`config.mk`:
```
export PLATFORM = asap7
export DESIGN_NAME = kbd_scancode_decoder
export DESIGN_NICKNAME = d
export VERILOG_FILES = /design/src/rtl/kbd_scancode_decoder_pkg.sv /design/src/rtl/kbd_scan2ascii.sv /design/src/rtl/kbd_scancode_decoder.sv
export SDC_FILE = /design/constraint.sdc
export NUM_CORES = 1
export LEC_CHECK = 0
export ABC_AREA = 1
export BUFFER_PORTS_ARGS = -buffer_cell BUFx2_ASAP7_75t_R
export CAP_MARGIN = 5
export CORE_UTILIZATION = 55
export CORNER = TC
export DETAILED_ROUTE_END_ITERATION = 16
export GPL_TIMING_DRIVEN = 0
export PLACE_DENSITY = 0.76
export RECOVER_POWER = 100
export SYNTH_ARGS = -nofsm -noshare
export SYNTH_HDL_FRONTEND = slang
export SYNTH_SLANG_ARGS = --single-unit
```
`constraint.sdc`:
```
# times in ps, capacitances in fF
create_clock -name axis_aclk_i -period 555 [get_ports axis_aclk_i]
set_input_delay 55.5 -clock axis_aclk_i [delete_from_list [all_inputs] [get_ports axis_aclk_i]]
set_output_delay 55.5 -clock axis_aclk_i [all_outputs]
set_load 5 [all_outputs]
```
`src/rtl/kbd_scancode_decoder_pkg.sv`:
```
// rtl/kbd_scancode_decoder_pkg.sv - scan-code constants and FSM states for the keyboard decoder
package kbd_scancode_decoder_pkg;

  localparam logic [7:0] SC_EXT    = 8'hE0;
  localparam logic [7:0] SC_BREAK  = 8'hF0;
  localparam logic [7:0] SC_LSHIFT = 8'h12;
  localparam logic [7:0] SC_RSHIFT = 8'h59;
  localparam logic [7:0] SC_CTRL   = 8'h14;
  localparam logic [7:0] SC_CAPS   = 8'h58;
  localparam logic [7:0] SC_ENTER  = 8'h5A;
  localparam logic [7:0] SC_KP_DIV = 8'h4A;

  typedef enum logic [1:0] {
    ST_IDLE,
    ST_BREAK,
    ST_EXT,
    ST_EXT_BREAK
  } kbd_state_t;

  // Keyboard status/ack bytes that carry no key information.
  function automatic logic is_status_code(input logic [7:0] code);
    return (code == 8'hAA) || (code == 8'hFA) || (code == 8'hFE) ||
           (code == 8'hEE) || (code == 8'h00) || (code == 8'hFF);
  endfunction

endpackage

```
`src/rtl/kbd_scan2ascii.sv`:
```
// rtl/kbd_scan2ascii.sv - combinational US-QWERTY set-2 scan code to ASCII lookup
module kbd_scan2ascii (
  input  logic [7:0] code,
  input  logic       shift,
  input  logic       caps,
  input  logic       ctrl,
  output logic [7:0] ascii
);

  logic [7:0] letter;
  logic [7:0] other;

  always_comb begin
    letter = 8'h00;
    case (code)
      8'h1C: letter = "a";  8'h32: letter = "b";  8'h21: letter = "c";
      8'h23: letter = "d";  8'h24: letter = "e";  8'h2B: letter = "f";
      8'h34: letter = "g";  8'h33: letter = "h";  8'h43: letter = "i";
      8'h3B: letter = "j";  8'h42: letter = "k";  8'h4B: letter = "l";
      8'h3A: letter = "m";  8'h31: letter = "n";  8'h44: letter = "o";
      8'h4D: letter = "p";  8'h15: letter = "q";  8'h2D: letter = "r";
      8'h1B: letter = "s";  8'h2C: letter = "t";  8'h3C: letter = "u";
      8'h2A: letter = "v";  8'h1D: letter = "w";  8'h22: letter = "x";
      8'h35: letter = "y";  8'h1A: letter = "z";
      default: letter = 8'h00;
    endcase
  end

  always_comb begin
    other = 8'h00;
    case (code)
      8'h45: other = shift ? ")"  : "0";
      8'h16: other = shift ? "!"  : "1";
      8'h1E: other = shift ? "@"  : "2";
      8'h26: other = shift ? "#"  : "3";
      8'h25: other = shift ? "$"  : "4";
      8'h2E: other = shift ? "%"  : "5";
      8'h36: other = shift ? "^"  : "6";
      8'h3D: other = shift ? "&"  : "7";
      8'h3E: other = shift ? "*"  : "8";
      8'h46: other = shift ? "("  : "9";
      8'h0E: other = shift ? "~"  : 8'h60;
      8'h4E: other = shift ? "_"  : "-";
      8'h55: other = shift ? "+"  : "=";
      8'h54: other = shift ? "{"  : "[";
      8'h5B: other = shift ? "}"  : "]";
      8'h5D: other = shift ? "|"  : "\\";
      8'h4C: other = shift ? ":"  : ";";
      8'h52: other = shift ? "\"" : "'";
      8'h41: other = shift ? "<"  : ",";
      8'h49: other = shift ? ">"  : ".";
      8'h4A: other = shift ? "?"  : "/";
      8'h29: other = 8'h20;
      8'h5A: other = 8'h0D;
      8'h66: other = 8'h08;
      8'h0D: other = 8'h09;
      8'h76: other = 8'h1B;
      default: other = 8'h00;
    endcase
  end

  // Ctrl wins over shift/caps for letters; clearing bit 5 gives uppercase.
  always_comb begin
    ascii = other;
    if (letter != 8'h00) begin
      if (ctrl)              ascii = letter & 8'h1F;
      else if (shift ^ caps) ascii = letter & 8'hDF;
      else                   ascii = letter;
    end
  end

endmodule

```
`src/rtl/kbd_scancode_decoder.sv`:
```
// rtl/kbd_scancode_decoder.sv - PS/2 set-2 scan-code stream to ASCII character stream
module kbd_scancode_decoder
  import kbd_scancode_decoder_pkg::*;
#(
  parameter int AXIS_DATA_WIDTH = 8,
  parameter bit CAPS_RESET      = 1'b0
) (
  input  logic                       axis_aclk_i,
  input  logic                       axis_aresetn_i,
  input  logic [AXIS_DATA_WIDTH-1:0] s_axis_tdata_i,
  input  logic                       s_axis_tvalid_i,
  output logic                       s_axis_tready_o,
  output logic [AXIS_DATA_WIDTH-1:0] m_axis_tdata_o,
  output logic                       m_axis_tvalid_o,
  input  logic                       m_axis_tready_i,
  output logic [2:0]                 modifiers_o
);

  kbd_state_t state_q, state_d;
  logic       lshift_q, lshift_d, rshift_q, rshift_d;
  logic       lctrl_q, lctrl_d, rctrl_q, rctrl_d;
  logic       caps_q, caps_d;
  logic       valid_q, valid_d;
  logic [7:0] data_q, data_d;
  logic [7:0] code;
  logic [7:0] ascii;
  logic       accept;
  logic       shift;
  logic       ctrl;

  assign code   = s_axis_tdata_i[7:0];
  assign shift  = lshift_q | rshift_q;
  assign ctrl   = lctrl_q | rctrl_q;
  assign accept = s_axis_tvalid_i && !valid_q;

  assign s_axis_tready_o = !valid_q;
  assign m_axis_tvalid_o = valid_q;
  assign m_axis_tdata_o  = AXIS_DATA_WIDTH'(data_q);
  assign modifiers_o     = {ctrl, caps_q, shift};

  kbd_scan2ascii u_lookup (
    .code  (code),
    .shift (shift),
    .caps  (caps_q),
    .ctrl  (ctrl),
    .ascii (ascii)
  );

  always_ff @(posedge axis_aclk_i or negedge axis_aresetn_i) begin
    if (!axis_aresetn_i) begin
      state_q  <= ST_IDLE;
      lshift_q <= 1'b0;
      rshift_q <= 1'b0;
      lctrl_q  <= 1'b0;
      rctrl_q  <= 1'b0;
      caps_q   <= CAPS_RESET;
      valid_q  <= 1'b0;
      data_q   <= 8'h00;
    end else begin
      state_q  <= state_d;
      lshift_q <= lshift_d;
      rshift_q <= rshift_d;
      lctrl_q  <= lctrl_d;
      rctrl_q  <= rctrl_d;
      caps_q   <= caps_d;
      valid_q  <= valid_d;
      data_q   <= data_d;
    end
  end

  // Bytes are only accepted while the output register is empty, so an accept
  // never collides with a pending character.
  always_comb begin
    state_d  = state_q;
    lshift_d = lshift_q;
    rshift_d = rshift_q;
    lctrl_d  = lctrl_q;
    rctrl_d  = rctrl_q;
    caps_d   = caps_q;
    valid_d  = valid_q && !m_axis_tready_i;
    data_d   = data_q;
    if (accept) begin
      case (state_q)
        ST_IDLE: begin
          if (code == SC_EXT)              state_d  = ST_EXT;
          else if (code == SC_BREAK)       state_d  = ST_BREAK;
          else if (code == SC_LSHIFT)      lshift_d = 1'b1;
          else if (code == SC_RSHIFT)      rshift_d = 1'b1;
          else if (code == SC_CTRL)        lctrl_d  = 1'b1;
          else if (code == SC_CAPS)        caps_d   = !caps_q;
          else if (!is_status_code(code) && ascii != 8'h00) begin
            valid_d = 1'b1;
            data_d  = ascii;
          end
        end
        ST_BREAK: begin
          if (code == SC_LSHIFT) lshift_d = 1'b0;
          if (code == SC_RSHIFT) rshift_d = 1'b0;
          if (code == SC_CTRL)   lctrl_d  = 1'b0;
          state_d = ST_IDLE;
        end
        ST_EXT: begin
          state_d = ST_IDLE;
          if (code == SC_BREAK)    state_d = ST_EXT_BREAK;
          else if (code == SC_EXT) state_d = ST_EXT;
          else if (code == SC_CTRL) rctrl_d = 1'b1;
          else if (code == SC_ENTER) begin
            valid_d = 1'b1;
            data_d  = 8'h0D;
          end else if (code == SC_KP_DIV) begin
            valid_d = 1'b1;
            data_d  = "/";
          end
        end
        ST_EXT_BREAK: begin
          if (code == SC_CTRL) rctrl_d = 1'b0;
          state_d = ST_IDLE;
        end
        default: state_d = ST_IDLE;
      endcase
    end
  end

endmodule

```
* Yosys cells after proc, flatten, opt, wreduce, memory -nomap -nowiden
Memories as Yosys holds them, arrays and structs flattened.
Index checks and enable logic that the tools add are counted.
** Cells by class
- Bitwise operators :: 8
- Equal/unequal tests :: 60
- Reduce and logical (&&, ||, !) cells :: 27
- Muxes and demuxes :: 79
** Operator list (count)
- one-hot mux 8 bit (26 select lines) :: 1
- equality test 8 x 7 -> 1 bit (second input constant) :: 17
- two-way mux 8 bit :: 15
- two-way mux 5 bit :: 13
- equality test 8 x 6 -> 1 bit (second input constant) :: 7
- equality test 8 bit (second input constant) :: 7
- != test 2 bit (second input constant) :: 18
- equality test 8 x 5 -> 1 bit (second input constant) :: 4
- two-way mux 1 bit :: 31
- two-way mux 6 bit :: 4
- two-way mux 7 bit :: 3
- equality test 8 x 4 -> 1 bit (second input constant) :: 2
- one-hot mux 8 bit (2 select lines) :: 1
- AND reduction 8 bit :: 2
- nonzero test 8 bit :: 2
- AND reduction 13 bit :: 1
- AND reduction 6 bit :: 2
- one-hot mux 1 bit (2 select lines) :: 5
- zero test 8 bit :: 1
- two-way mux 2 bit :: 4
- AND reduction 7 bit :: 1
- != test 3 bit (second input constant) :: 2
- one-hot mux 2 bit (3 select lines) :: 1
- nonzero test 2 bit :: 3
- other kinds (12) :: 27
** Word-level totals
- Memory bits (read-only) :: 896
- Output and inout port bits :: 13
- Bits in registers :: 16
- Memories kept :: 1
- Input port bits :: 12
** Memory list
- (name not given) :: words 128, width 7, rd ports 1, clocked after memory_dff 0, write ports 0, line kbd_scan2ascii.sv:15 : case (code)

* Longest topological paths before layout
Gate-level depths: netlist (run 1).
- Depth after elaboration :: 17
- Depth in mapped cells :: 15
- Gate-level depth less buffers :: 15

* Hierarchy
From an unflattened synthesis (run 1), not the netlist that was laid out.
** Second synthesis, totals
- Cell total of the unflattened synthesis :: 430
- Area total of the unflattened synthesis :: 47.050 µm²
** By module, submodules not included
- kbd_scan2ascii :: instances 1, area each 23.867 µm², cells each 232
- kbd_scancode_decoder :: instances 1, area each 23.182 µm², cells each 198

* Worst setup path after synthesis (run 1)
OpenSTA, ideal clock, no wires.
- Path type :: reg2reg
- Start point :: reg rshift_q
- End point :: reg data_q[0], in the netlist m_axis_tdata_o[0]
- Path buffers :: 1
- Stages on the path, launching flop included :: 13
- Required time :: 531.1 ps
- Setup slack :: 194.9 ps
- Clock period less this slack :: 360.1 ps
- Arrival :: 336.2 ps
- Cell sequence :: DFFASRHQNx1 -> NAND2x2 -> INVx1 -> BUFx3 -> OA21x2 -> AND2x2 -> NAND3x1 -> NOR2x1 -> NAND2x1 -> NOR2x1 -> AOI21x1 -> NAND2x1 -> NAND2x1
** On the way
- Word-level cells in the longest chain between the ends :: 12
- Elaborated cells between the ends (all ways) :: 39
** RTL lines
- from (decl) :: line kbd_scancode_decoder.sv:20 : logic lshift_q, lshift_d, rshift_q, rshift_d;
- from (signal assigned) :: line kbd_scancode_decoder.sv:62 : rshift_q <= rshift_d;
- OR 1 bit (*) :: line kbd_scancode_decoder.sv:32 : assign shift = lshift_q | rshift_q;
- net shift :: line kbd_scancode_decoder.sv:28 : logic shift;
- two-way mux 3 bit (tied with other cells) :: line kbd_scan2ascii.sv:49 : 8'h52: other = shift ? "\"" : "'";
- one-hot mux 8 bit (26 select lines) :: line kbd_scan2ascii.sv:31 : case (code)
- two-way mux 8 bit (*) :: line kbd_scan2ascii.sv:65 : if (letter != 8'h00) begin
- two-way mux 8 bit :: line kbd_scancode_decoder.sv:91 : else if (!is_status_code(code) && ascii != 8'h00) begin
- two-way mux 8 bit :: line kbd_scancode_decoder.sv:90 : else if (code == SC_CAPS) caps_d = !caps_q;
- two-way mux 8 bit :: line kbd_scancode_decoder.sv:89 : else if (code == SC_CTRL) lctrl_d = 1'b1;
- two-way mux 8 bit :: line kbd_scancode_decoder.sv:88 : else if (code == SC_RSHIFT) rshift_d = 1'b1;
- two-way mux 8 bit :: line kbd_scancode_decoder.sv:87 : else if (code == SC_LSHIFT) lshift_d = 1'b1;
- two-way mux 8 bit :: line kbd_scancode_decoder.sv:86 : else if (code == SC_BREAK) state_d = ST_BREAK;
- two-way mux 8 bit :: line kbd_scancode_decoder.sv:85 : if (code == SC_EXT) state_d = ST_EXT;
- one-hot mux 8 bit (2 select lines) :: line kbd_scancode_decoder.sv:83 : case (state_q)
- to (signal assigned) :: line kbd_scancode_decoder.sv:67 : data_q <= data_d;
- to (decl) :: line kbd_scancode_decoder.sv:24 : logic [7:0] data_q, data_d;
The timed path passes the listed nets; every way through them passes the cells marked *. The select of a mux whose other input is x is not followed.
A chain may end at the register's enable or synchronous reset.

* Worst setup path after layout (run 1)
- Start point :: reg rshift_q
- End point :: reg data_q[6], in the netlist m_axis_tdata_o[6]
** On the way
- Word-level cells in the longest chain between the ends :: 12
- Elaborated cells between the ends (all ways) :: 39
** RTL lines (line)
- OR 1 bit (*) :: kbd_scancode_decoder.sv:32
- net shift :: kbd_scancode_decoder.sv:28
- two-way mux 7 bit, on equally long branches :: kbd_scan2ascii.sv:43, kbd_scan2ascii.sv:34, kbd_scan2ascii.sv:38
- one-hot mux 8 bit (26 select lines) :: kbd_scan2ascii.sv:31
- two-way mux 8 bit (*) :: kbd_scan2ascii.sv:65
- two-way mux 8 bit :: kbd_scancode_decoder.sv:91
- two-way mux 8 bit :: kbd_scancode_decoder.sv:90
- two-way mux 8 bit :: kbd_scancode_decoder.sv:89
- two-way mux 8 bit :: kbd_scancode_decoder.sv:88
- two-way mux 8 bit :: kbd_scancode_decoder.sv:87
- two-way mux 8 bit :: kbd_scancode_decoder.sv:86
- two-way mux 8 bit :: kbd_scancode_decoder.sv:85
- one-hot mux 8 bit (2 select lines) :: kbd_scancode_decoder.sv:83
Marks and branches as above.

==> results of run 1 <==
-- worst max-delay path, stage by stage (launching register included) --
cell and delay, ps:
DFFASRHQNx1 71, NAND2x1 50, INVx1 31, BUFx2 43, OA21x2 34, AND2x2 21
NAND3x1 20, NOR2x1 24, NAND2x1 17, NOR2x1 14, AOI21x1 38, NAND2x1 18
NAND2x1 14
-- layout make-up --
cell class	count	share of cell area, %
Clock buffer	4	0.9521
Multi-Input combinational cell	297	69.67
Tap cell	62	4.071
Tie cell	16	1.576
Timing Repair Buffer	22	3.611
Buffer	9	2.232
Sequential cell	15	12.80
Inverter	44	5.089
-- logic make-up after synthesis --
family,Yosys count,share of synthesized area [%]
AND/OR/NAND/NOR,222,56.41
AO/OA/AOI/OAI,73,20.16
buffers and inverters,53,8.246
flip-flops,15,14.17
XOR/XNOR,2,0.7991
other,2,0.2179
-- worst min path at each step --
stage	from	endpoint	slack [ps]	depth (start not counted)
2_1_floorplan	axis_aresetn_i	caps_q$_DFFE_PN0P_	34	0
3_3_place_gp	m_axis_tvalid_o$_DFF_PN0_	m_axis_tvalid_o$_DFF_PN0_	63	1
3_5_place_dp	m_axis_tvalid_o$_DFF_PN0_	m_axis_tvalid_o$_DFF_PN0_	63	1
4_1_cts	axis_aresetn_i	m_axis_tdata_o[1]$_DFFE_PN0P_	12	1
5_1_grt	axis_aresetn_i	m_axis_tdata_o[4]$_DFFE_PN0P_	12	1
6_report	axis_aresetn_i	m_axis_tdata_o[4]$_DFFE_PN0P_	12	1
-- cell usage in the layout, fill, tap and decap left out --
| cell | instances |
|---|---|
| AND2x4 | 1 |
| BUFx2 | 31 |
| NOR2x2 | 15 |
| OR2x2 | 1 |
| NOR3x1 | 7 |
| OAI21x1 | 24 |
| OA211x2 | 2 |
| OA21x2 | 12 |
| AO22x1 | 1 |
| AOI21x1 | 16 |
| BUFx12f | 1 |
| DFFASRHQNx1 | 15 |
| AOI22x1 | 2 |
| AO21x1 | 14 |
| BUFx10 | 1 |
| INVx1 | 34 |
| AOI211x1 | 1 |
| INVx3 | 3 |
| INVx6 | 2 |
| TIELOx1 | 1 |
| NOR2x1 | 62 |
| TIEHIx1 | 15 |
| INVx4 | 1 |
| OAI22x1 | 1 |
| AND3x1 | 10 |
| NAND3x1 | 12 |
| BUFx6f | 2 |
| XOR2x2 | 2 |
| AND2x2 | 14 |
| INVx2 | 4 |
| NAND2x2 | 13 |
| OR5x1 | 1 |
| NAND2x1 | 85 |
| OR3x1 | 1 |
-- sequential cells by signal (all words and copies together), names as in the netlist --
name,cells
caps_q,1
lctrl_q,1
lshift_q,1
m_axis_tdata_o,7
m_axis_tvalid_o,1
rctrl_q,1
rshift_q,1
state_q,2
-- through the flow --
step / cells / hold WS [ps]
2_1_floorplan: 381 / 34.34
3_3_place_gp: 465 / 62.55
3_5_place_dp: 465 / 63.17
4_1_cts: 469 / 12.42
5_1_grt: 469 / 11.95
6_report: 469 / 11.72
-- metal layers --
metal / vias to the layer above / global-route usage [%] / part of all wire, %
M1: 1222 / - / -
M2: 1596 / 17.97 / 35
M3: 140 / 21.14 / 56
M4: 8 / 1.095 / 7.0
M5: 0 / 1.330 / 1.0
M6: 0 / 0 / 0
M7: - / 0 / 0
-- report_power, final --
group	internal (mW)	switching (mW)
Clock	0.0131	0.00998
Combinational	0.0387	0.0732
Sequential	0.0383	0.00500
Total	0.0901	0.0882
==> impl_metrics.json, run 1 <==
{
  "run_status": "finished clean",
  "io_pins": 25,
  "core_region_area_um2": 70.96,
  "wl_per_cell_um": 1.635,
  "r2r-end": "m_axis_tdata_o[6]$_DFFE_PN0P_",
  "dr.pass1.iters": 2,
  "n_antenna_cell": 0,
  "insertion_delay_ps": 43,
  "grt_pass1_wl_mm": 1.263,
  "wl_m2_um": 272,
  "syn-cell-area_um2": 40.14,
  "cts_buffer_depth": 2,
  "synth.largest_area_cell": "NAND2x1",
  "cp_max_fo": 10,
  "ctsResizeCount": 0,
  "worstPathRequired_ps": 580,
  "drive_gt1_share_pct": 25.80,
  "grt_pass1_vias": 2766,
  "ys.flop_type": "DFFASRHQNx1",
  "worst_pin_slew_ps": 88.33,
  "clock-skew-final_ps": 3.863,
  "synth_cell_types": 35,
  "synth_top_area_share_pct": 18.31,
  "synthTopCellsByArea": "NAND2x1, DFFASRHQNx1, NOR2x1, OAI21x1, NOR2x2",
  "max_slew_margin_pct": 72.40,
  "crit_end": "m_axis_tdata_o[6]$_DFFE_PN0P_",
  "grt-ovfl-total": 0,
  "io_buffers": 22,
  "nNetsFinal": 420,
  "clock-sinks": 15,
  "dp_hpwl_um": 679.1,
  "synth_seq_area_share_pct": 14.17,
  "fp.dieW_um": 10.54,
  "vdd_drop_max_uv": 1788,
  "rrSetupSlack_ps": 136,
  "rsz0062_at_grt": "no",
  "yosysMostFrequentCell": "NAND2x1",
  "drv_cap": 0,
  "antenna_left": 0,
  "critPathLaunch": "rshift_q$_DFFE_PN0P_",
  "seq_area_um2": 5.686,
  "crit_arrival_ps": 443,
  "drc": 0,
  "wirelength_um": 767,
  "viasPerCell": 6.324,
  "drtIter0Drc": 51,
  "grtUsageTotal_pct": 8.764,
  "clock-root-buffer": "BUFx2",
  "startpoint_type": "register",
  "reg2reg_depth": 12,
  "clk_pin_slew_ps": 27,
  "synth-async-reset-ratio_pct": 100.0,
  "hold_class": "input pin to async pin",
  "vias": 2966,
  "finish.utilization_pct": 62.58,
  "die_h_um": 10.54,
  "timing.final.crit_share_pct": 75.43,
  "filler_cell_count": 447,
  "start_util_pct": 56.56,
  "setup_slack_ps": 136.4,
  "cts_buffers": 3,
  "postCtsHoldBufs": 0,
  "synth_common_cells": "NAND2x1, NOR2x1, INVx1, OAI21x1",
  "ys_warn_count": 1,
  "multi_input_area_um2": 30.94,
  "grt_max_degree": 16,
  "r2r_start": "rshift_q$_DFFE_PN0P_",
  "stdcell_area_um2": 44.41,
  "setup-tns-final_ps": 0,
  "rows": 31,
  "ys_ff_latch": 15,
  "power_uw": 178.4,
  "synth_cells": 367,
  "max_freq_mhz": 2389,
  "wl_m4_um": 54,
  "p_leak_nw": 36.06,
  "wl_m3_um": 431,
  "fin_crit_ps": 418.6,
  "placed_area_um2": 44.16,
  "place_ws_ps": 141.4,
  "syn_area_per_cell_um2": 0.1094,
  "cp-end-kind": "register",
  "final-setup-viol-count": 0,
  "syn_to_final_growth_pct": 10.64,
  "die-area_um2": 111.1,
  "slew_viol_final": 0,
  "htree_levels": 1,
  "hold_violations": 0,
  "p_per_area_mw_per_mm2": 4017,
  "cts_tree": "done",
  "place_congestion": 0.5752,
  "worstSetupPathType": "register to register",
  "cts_setup_buffers": 0
}
Power figures use the tool's default switching activity.
==> inputs of run 2 (changes only) <==
--- a/config.mk
+++ b/config.mk
@@ -5,14 +5,14 @@
 export SDC_FILE = /design/constraint.sdc
 export NUM_CORES = 1
 export LEC_CHECK = 0
-export ABC_AREA = 1
+export ABC_AREA = 0
 export BUFFER_PORTS_ARGS = -buffer_cell BUFx2_ASAP7_75t_R
 export CAP_MARGIN = 5
 export CORE_UTILIZATION = 55
 export CORNER = TC
 export DETAILED_ROUTE_END_ITERATION = 16
 export GPL_TIMING_DRIVEN = 0
-export PLACE_DENSITY = 0.76
+export PLACE_DENSITY = 0.77
 export RECOVER_POWER = 100
 export SYNTH_ARGS = -nofsm -noshare
 export SYNTH_HDL_FRONTEND = slang
==> constraint.sdc (replaced) <==
# times in ps, capacitances in fF
create_clock -name axis_aclk_i -period 410 [get_ports axis_aclk_i]
set_input_delay 41 -clock axis_aclk_i [delete_from_list [all_inputs] [get_ports axis_aclk_i]]
set_output_delay 41 -clock axis_aclk_i [all_outputs]
set_load 5 [all_outputs]
==> run 2 against run 1 <==
  * Non-clock buffer count increased by 19
  * Critical endpoint unchanged
  * Highest routed layer unchanged
  * Wire length is 2.7% higher
  * Utilization increased by 1.9 points
  * Cell count down 17%
  * Setup slack worse by 120 ps
  * Largest cell class unchanged
  * Sequential power rose by 51%
  * Critical path depth shrank 2
  * Power up 25%
  * Largest power group unchanged
  * Global-route usage rose by 1.2 points
==> impl_metrics.json, run 2 <==
{
  "io_buffers": 21,
  "drv_cap": 0,
  "crit_path_cell_trace": "AND2x4, INVx1, BUFx3, AO21x1, AO32x1, AO32x1, AOI211x1, AND4x1, AO31x2, AO22x2",
  "synth_common_cells": "AND2x2, AND3x1, AND4x1, INVx1, OA21x2",
  "drc": 0,
  "synth_cells": 291,
  "crit_top_cell": "AO32x1",
  "whs_ps": 5.899,
  "final_common_cell": "BUFx2",
  "cts_setup_buffers": 0,
  "syn_to_final_growth_pct": 12.35,
  "synth_seq_area_share_pct": 16.72,
  "n_antenna_cell": 0,
  "finish.utilization_pct": 64.53,
  "place_congestion": 0.5617,
  "grtUsageTotal_pct": 9.934,
  "yosysMostFrequentCell": "AND2x2",
  "viasPerCell": 7.928,
  "clock-skew-final_ps": 6.110,
  "wl_per_cell_um": 2.031,
  "drive_gt1_share_pct": 41.57,
  "synth_cell_types": 44,
  "grt_pass1_vias": 2635,
  "hold_class": "input pin to async pin",
  "die-area_um2": 97.26,
  "worstPathRequired_ps": 438,
  "fin_crit_ps": 396.9,
  "ys.flop_type": "DFFASRHQNx1",
  "ctsResizeCount": 0,
  "critPathMaxStageDelay_ps": 70,
  "timing.final.crit_share_pct": 96.80,
  "rsz0062_at_grt": "no",
  "vdd_drop_max_uv": 1795,
  "htree_levels": 1,
  "max_freq_mhz": 2520,
  "synthTopCellsByArea": "DFFASRHQNx1, AND2x2, AND4x1, AND3x1, OA21x2",
  "cp_max_fo": 10,
  "worstSetupPathType": "register to register",
  "power_uw": 222.7,
  "final-setup-viol-count": 0,
  "wirelength_um": 788,
  "crit_arrival_ps": 425,
  "p_per_area_mw_per_mm2": 5830,
  "drtIter0Drc": 85,
  "cts_buffers": 3,
  "p_leak_nw": 34.08,
  "worst_pin_slew_ps": 72.90,
  "die_h_um": 9.862,
  "synth.largest_area_cell": "DFFASRHQNx1",
  "hold_violations": 0,
  "io_pins": 25,
  "grt_pass1_wl_mm": 1.280,
  "ys_warn_count": 1,
  "grt-ovfl-total": 0,
  "rows": 28,
  "synth-async-reset-ratio_pct": 100.0,
  "cts_buffer_depth": 2,
  "clk_pin_slew_ps": 35,
  "setup-tns-final_ps": 0,
  "vias": 3076,
  "syn-cell-area_um2": 34.00,
  "grt_max_degree": 16,
  "max_slew_margin_pct": 77.22,
  "insertion_delay_ps": 47,
  "clock-root-buffer": "BUFx2",
  "antenna_left": 0,
  "fp.dieW_um": 9.862,
  "nNetsFinal": 345,
  "slew_viol_final": 0,
  "clock-sinks": 15,
  "cpMaxStageDelayCell": "DFFASRHQNx1",
  "layout_common_cells": "BUFx2, AND2x2, AND3x1",
  "core_region_area_um2": 59.19,
  "ys_ff_latch": 15,
  "dr.pass1.iters": 4,
  "place_ws_ps": 18.80,
  "cp-end-kind": "register",
  "synth_top_area_share_pct": 16.72,
  "setup_slack_ps": 13.13,
  "run_status": "finished clean",
  "dp_hpwl_um": 607.3,
  "syn_area_per_cell_um2": 0.1168,
  "startpoint_type": "register",
  "cts_tree": "done",
  "largest_reg_flops": 7,
  "postCtsHoldBufs": 2,
  "start_util_pct": 57.44
}
## run 2: layout make-up
class / instances / area [um2]
tie: 16 / 0.6998
inverter: 23 / 1.094
fill: 369 / 21.00
clock buffer: 3 / 0.2187
tap: 56 / 1.633
timing repair buffer: 23 / 1.677
sequential: 15 / 5.686
clock inverter: 1 / 0.08748
buffer: 27 / 2.581
multi-input combinational: 224 / 24.52
## run 2: path summary, 6_finish.rpt
| kind | cells past startpoint | start | slack [ps] | endpoint |
|---|---|---|---|---|
| worst max-delay path | 10 | rshift_q$_DFFE_PN0P_ | 13 | m_axis_tdata_o[6]$_DFFE_PN0P_ |
| worst min-delay path | 2 | axis_aresetn_i | 6 | lshift_q$_DFFE_PN0P_ |
| worst max register to register | 10 | rshift_q$_DFFE_PN0P_ | 13 | m_axis_tdata_o[6]$_DFFE_PN0P_ |
| worst min register to register | 1 | m_axis_tdata_o[2]$_DFFE_PN0P_ | 56 | m_axis_tdata_o[2]$_DFFE_PN0P_ |
| max in group asynchronous | 2 | axis_aresetn_i | 378 | m_axis_tdata_o[0]$_DFFE_PN0P_ |
| min in group axis_aclk_i | 3 | m_axis_tready_i | 12 | m_axis_tvalid_o$_DFF_PN0_ |
## run 2: metrics by stage
step                      cells  cell area [um2]
after floorplan             305            34.61
after global placement      382            37.78
after detailed placement    382            37.78
after CTS                   388            38.23
after global routing        388            38.20
final                       388            38.20
## run 2: power breakdown
part,internal [mW],switching (mW)
Clock,0.00875,0.0165
Combinational,0.0535,0.0784
Sequential,0.0549,0.0107
## run 2: cell families after synthesis
logic type / synth area share, %
flip-flops: 16.72
AND/OR/NAND/NOR: 38.42
other: 0.2573
buffers and inverters: 10.85
XOR/XNOR: 2.830
AO/OA/AOI/OAI: 30.92
## run 2: layer usage
layer | share of wire (%) | wire (um) | GRT usage, %
M2 | 34 | 266 | 23.62
M3 | 49 | 387 | 20.52
M4 | 15 | 118 | 1.998
M5 | 2.0 | 16 | 1.605
M6 | 0 | 0 | 0
M7 | 0 | 0 | 0
## run 2: critical path: cells and delay by family (launching register included)
kind | cells | cell delay [ps]
AOI/OAI and AO/OA | 6 | 188
and+or+nand+nor | 2 | 77
DFF | 1 | 70
buffers and inverters | 2 | 41
==> inputs of run 3 (changes only) <==
--- a/config.mk
+++ b/config.mk
@@ -8,11 +8,11 @@
 export ABC_AREA = 0
 export BUFFER_PORTS_ARGS = -buffer_cell BUFx2_ASAP7_75t_R
 export CAP_MARGIN = 5
-export CORE_UTILIZATION = 55
+export CORE_UTILIZATION = 50
 export CORNER = TC
 export DETAILED_ROUTE_END_ITERATION = 16
 export GPL_TIMING_DRIVEN = 0
-export PLACE_DENSITY = 0.77
+export PLACE_DENSITY = 0.71
 export RECOVER_POWER = 100
 export SYNTH_ARGS = -nofsm -noshare
 export SYNTH_HDL_FRONTEND = slang
==> run 3 against run 2 <==
  * Combinational power hardly changed
  * Sequential power is essentially flat
  * Clock power is 30% higher
  * Clock skew rose by 0.074 ps
  * Sequential share of layout area down 0.090 points
  * Cell area up 0.61%
  * Power is 3.1% higher
  * Worst hold slack gained 2.6 ps
  * Cell count increased by 1.0%
  * Wire length increased by 1.8%
==> impl_metrics.json, run 3 (same netlist as run 2, synthesis figures left out) <==
{
  "vias": 2991,
  "max_slew_margin_pct": 77.96,
  "power_uw": 229.7,
  "fp.dieW_um": 10.25,
  "io_buffers": 21,
  "grtUsageTotal_pct": 9.745,
  "crit_path_cell_trace": "AND2x4, INVx1, BUFx3, AO21x1, AO32x1, AO32x1, AOI211x1, AND4x1, AO31x2, AO22x2",
  "ctsResizeCount": 0,
  "viasPerCell": 7.630,
  "htree_levels": 1,
  "grt-ovfl-total": 0,
  "insertion_delay_ps": 46,
  "cts_buffer_depth": 2,
  "wl_m3_um": 402,
  "die_h_um": 10.25,
  "hold_violations": 0,
  "crit_top_cell": "AO32x1",
  "cpMaxStageDelayCell": "DFFASRHQNx1",
  "final_common_cell": "BUFx2",
  "wl_m4_um": 98,
  "vdd_drop_max_uv": 1962,
  "wl_m2_um": 291,
  "nNetsFinal": 345,
  "hold_class": "input pin to async pin",
  "timing.final.crit_share_pct": 96.51,
  "core_region_area_um2": 66.48,
  "cts_tree": "done",
  "finish.utilization_pct": 57.81,
  "clock-skew-final_ps": 6.184,
  "worstSetupPathType": "register to register",
  "startpoint_type": "register",
  "io_pins": 25,
  "drive_gt1_share_pct": 41.57,
  "drc": 0,
  "clock-sinks": 15,
  "max_freq_mhz": 2527,
  "grt_pass1_vias": 2595,
  "rrSetupSlack_ps": 14,
  "clock-root-buffer": "BUFx2",
  "cts_buffers": 3,
  "worst_pin_slew_ps": 70.52,
  "largest_reg_flops": 7,
  "antenna_left": 0,
  "rows": 30,
  "setup-tns-final_ps": 0,
  "die-area_um2": 105.0,
  "rsz0062_at_grt": "no",
  "worstPathRequired_ps": 437,
  "place_congestion": 0.5602,
  "clk_pin_slew_ps": 33,
  "r2r_start": "rshift_q$_DFFE_PN0P_",
  "crit_arrival_ps": 422,
  "dp_hpwl_um": 616.8,
  "dr.pass1.iters": 4,
  "wirelength_um": 802,
  "grt_max_degree": 16,
  "critPathMaxStageDelay_ps": 69,
  "run_status": "finished clean",
  "start_util_pct": 51.14,
  "grt_pass1_wl_mm": 1.299,
  "final-setup-viol-count": 0,
  "drtIter0Drc": 108,
  "cp_max_fo": 10,
  "wl_per_cell_um": 2.046,
  "cts_setup_buffers": 0,
  "layout_common_cells": "BUFx2, AND2x2, AND3x1",
  "drv_cap": 0,
  "fin_crit_ps": 395.7,
  "p_leak_nw": 34.29,
  "n_antenna_cell": 0,
  "reg2reg_depth": 10,
  "p_per_area_mw_per_mm2": 5977,
  "slew_viol_final": 0,
  "postCtsHoldBufs": 2,
  "syn_to_final_growth_pct": 13.03,
  "r2r-end": "m_axis_tdata_o[6]$_DFFE_PN0P_",
  "cp-end-kind": "register"
}
-- run 3: cell types whose count changed in the layout (fill, tap and decap cells not counted), sizes merged --
cell / delta
BUF: +1
INV: -1
-- run 3: power by group --
part / leakage, nW / internal (mW) / switching, mW
Combinational: 31.1 / 0.0535 / 0.0780
Sequential: 2.71 / 0.0550 / 0.0105
Clock: 0.512 / 0.0177 / 0.0149
-- run 3: final cells by class --
type                    instances  area (um2)
fillers                       395       28.05
well taps                      60       1.750
flip-flops and latches         15       5.686
repair buffers                 23       1.677
clock buffers                   4      0.4228
multi-input cells             224       24.52
plain buffers                  27       2.581
tie cells                      16      0.6998
inverters                      23       1.094
-- run 3: per-layer routing --
metal / vias to the layer above / global-route usage [%] / share of wire [%]
M7: - / 0 / 0
M6: 0 / 0 / 0
M5: 0 / 1.460 / 1.2
M4: 9 / 1.843 / 12
M3: 235 / 19.87 / 50
M2: 1598 / 23.70 / 36
M1: 1149 / - / -
-- run 3: metrics by stage --
step | setup slack, ps | area (um2) | cells | hold WS, ps
after floorplan | 55.62 | 34.61 | 305 | 19.84
after global placement | 21.53 | 37.89 | 386 | 49.14
after detailed placement | 21.57 | 37.89 | 386 | 49.78
after CTS | 21.25 | 38.46 | 392 | 9.526
after global routing | 6.963 | 38.43 | 392 | 8.741
final | 14.30 | 38.43 | 392 | 8.486
-- run 3: worst max-delay path, delay by kind of cell, from the launching register on --
| kind | cells | cell delay (ps) |
|---|---|---|
| compound gates | 6 | 186 |
| flops | 1 | 69 |
| buf+inv | 2 | 42 |
| simple gates | 2 | 76 |
-- run 3: how the worst max path moves through the flow --
stage                          from                            end  slack, ps
2_1_floorplan  rshift_q$_DFFE_PN0P_  m_axis_tdata_o[4]$_DFFE_PN0P_         56
3_3_place_gp      s_axis_tdata_i[5]  m_axis_tdata_o[4]$_DFFE_PN0P_         22
3_5_place_dp      s_axis_tdata_i[5]  m_axis_tdata_o[6]$_DFFE_PN0P_         22
4_1_cts        rshift_q$_DFFE_PN0P_  m_axis_tdata_o[6]$_DFFE_PN0P_         21
5_1_grt        rshift_q$_DFFE_PN0P_  m_axis_tdata_o[6]$_DFFE_PN0P_          7
6_report       rshift_q$_DFFE_PN0P_  m_axis_tdata_o[6]$_DFFE_PN0P_         14
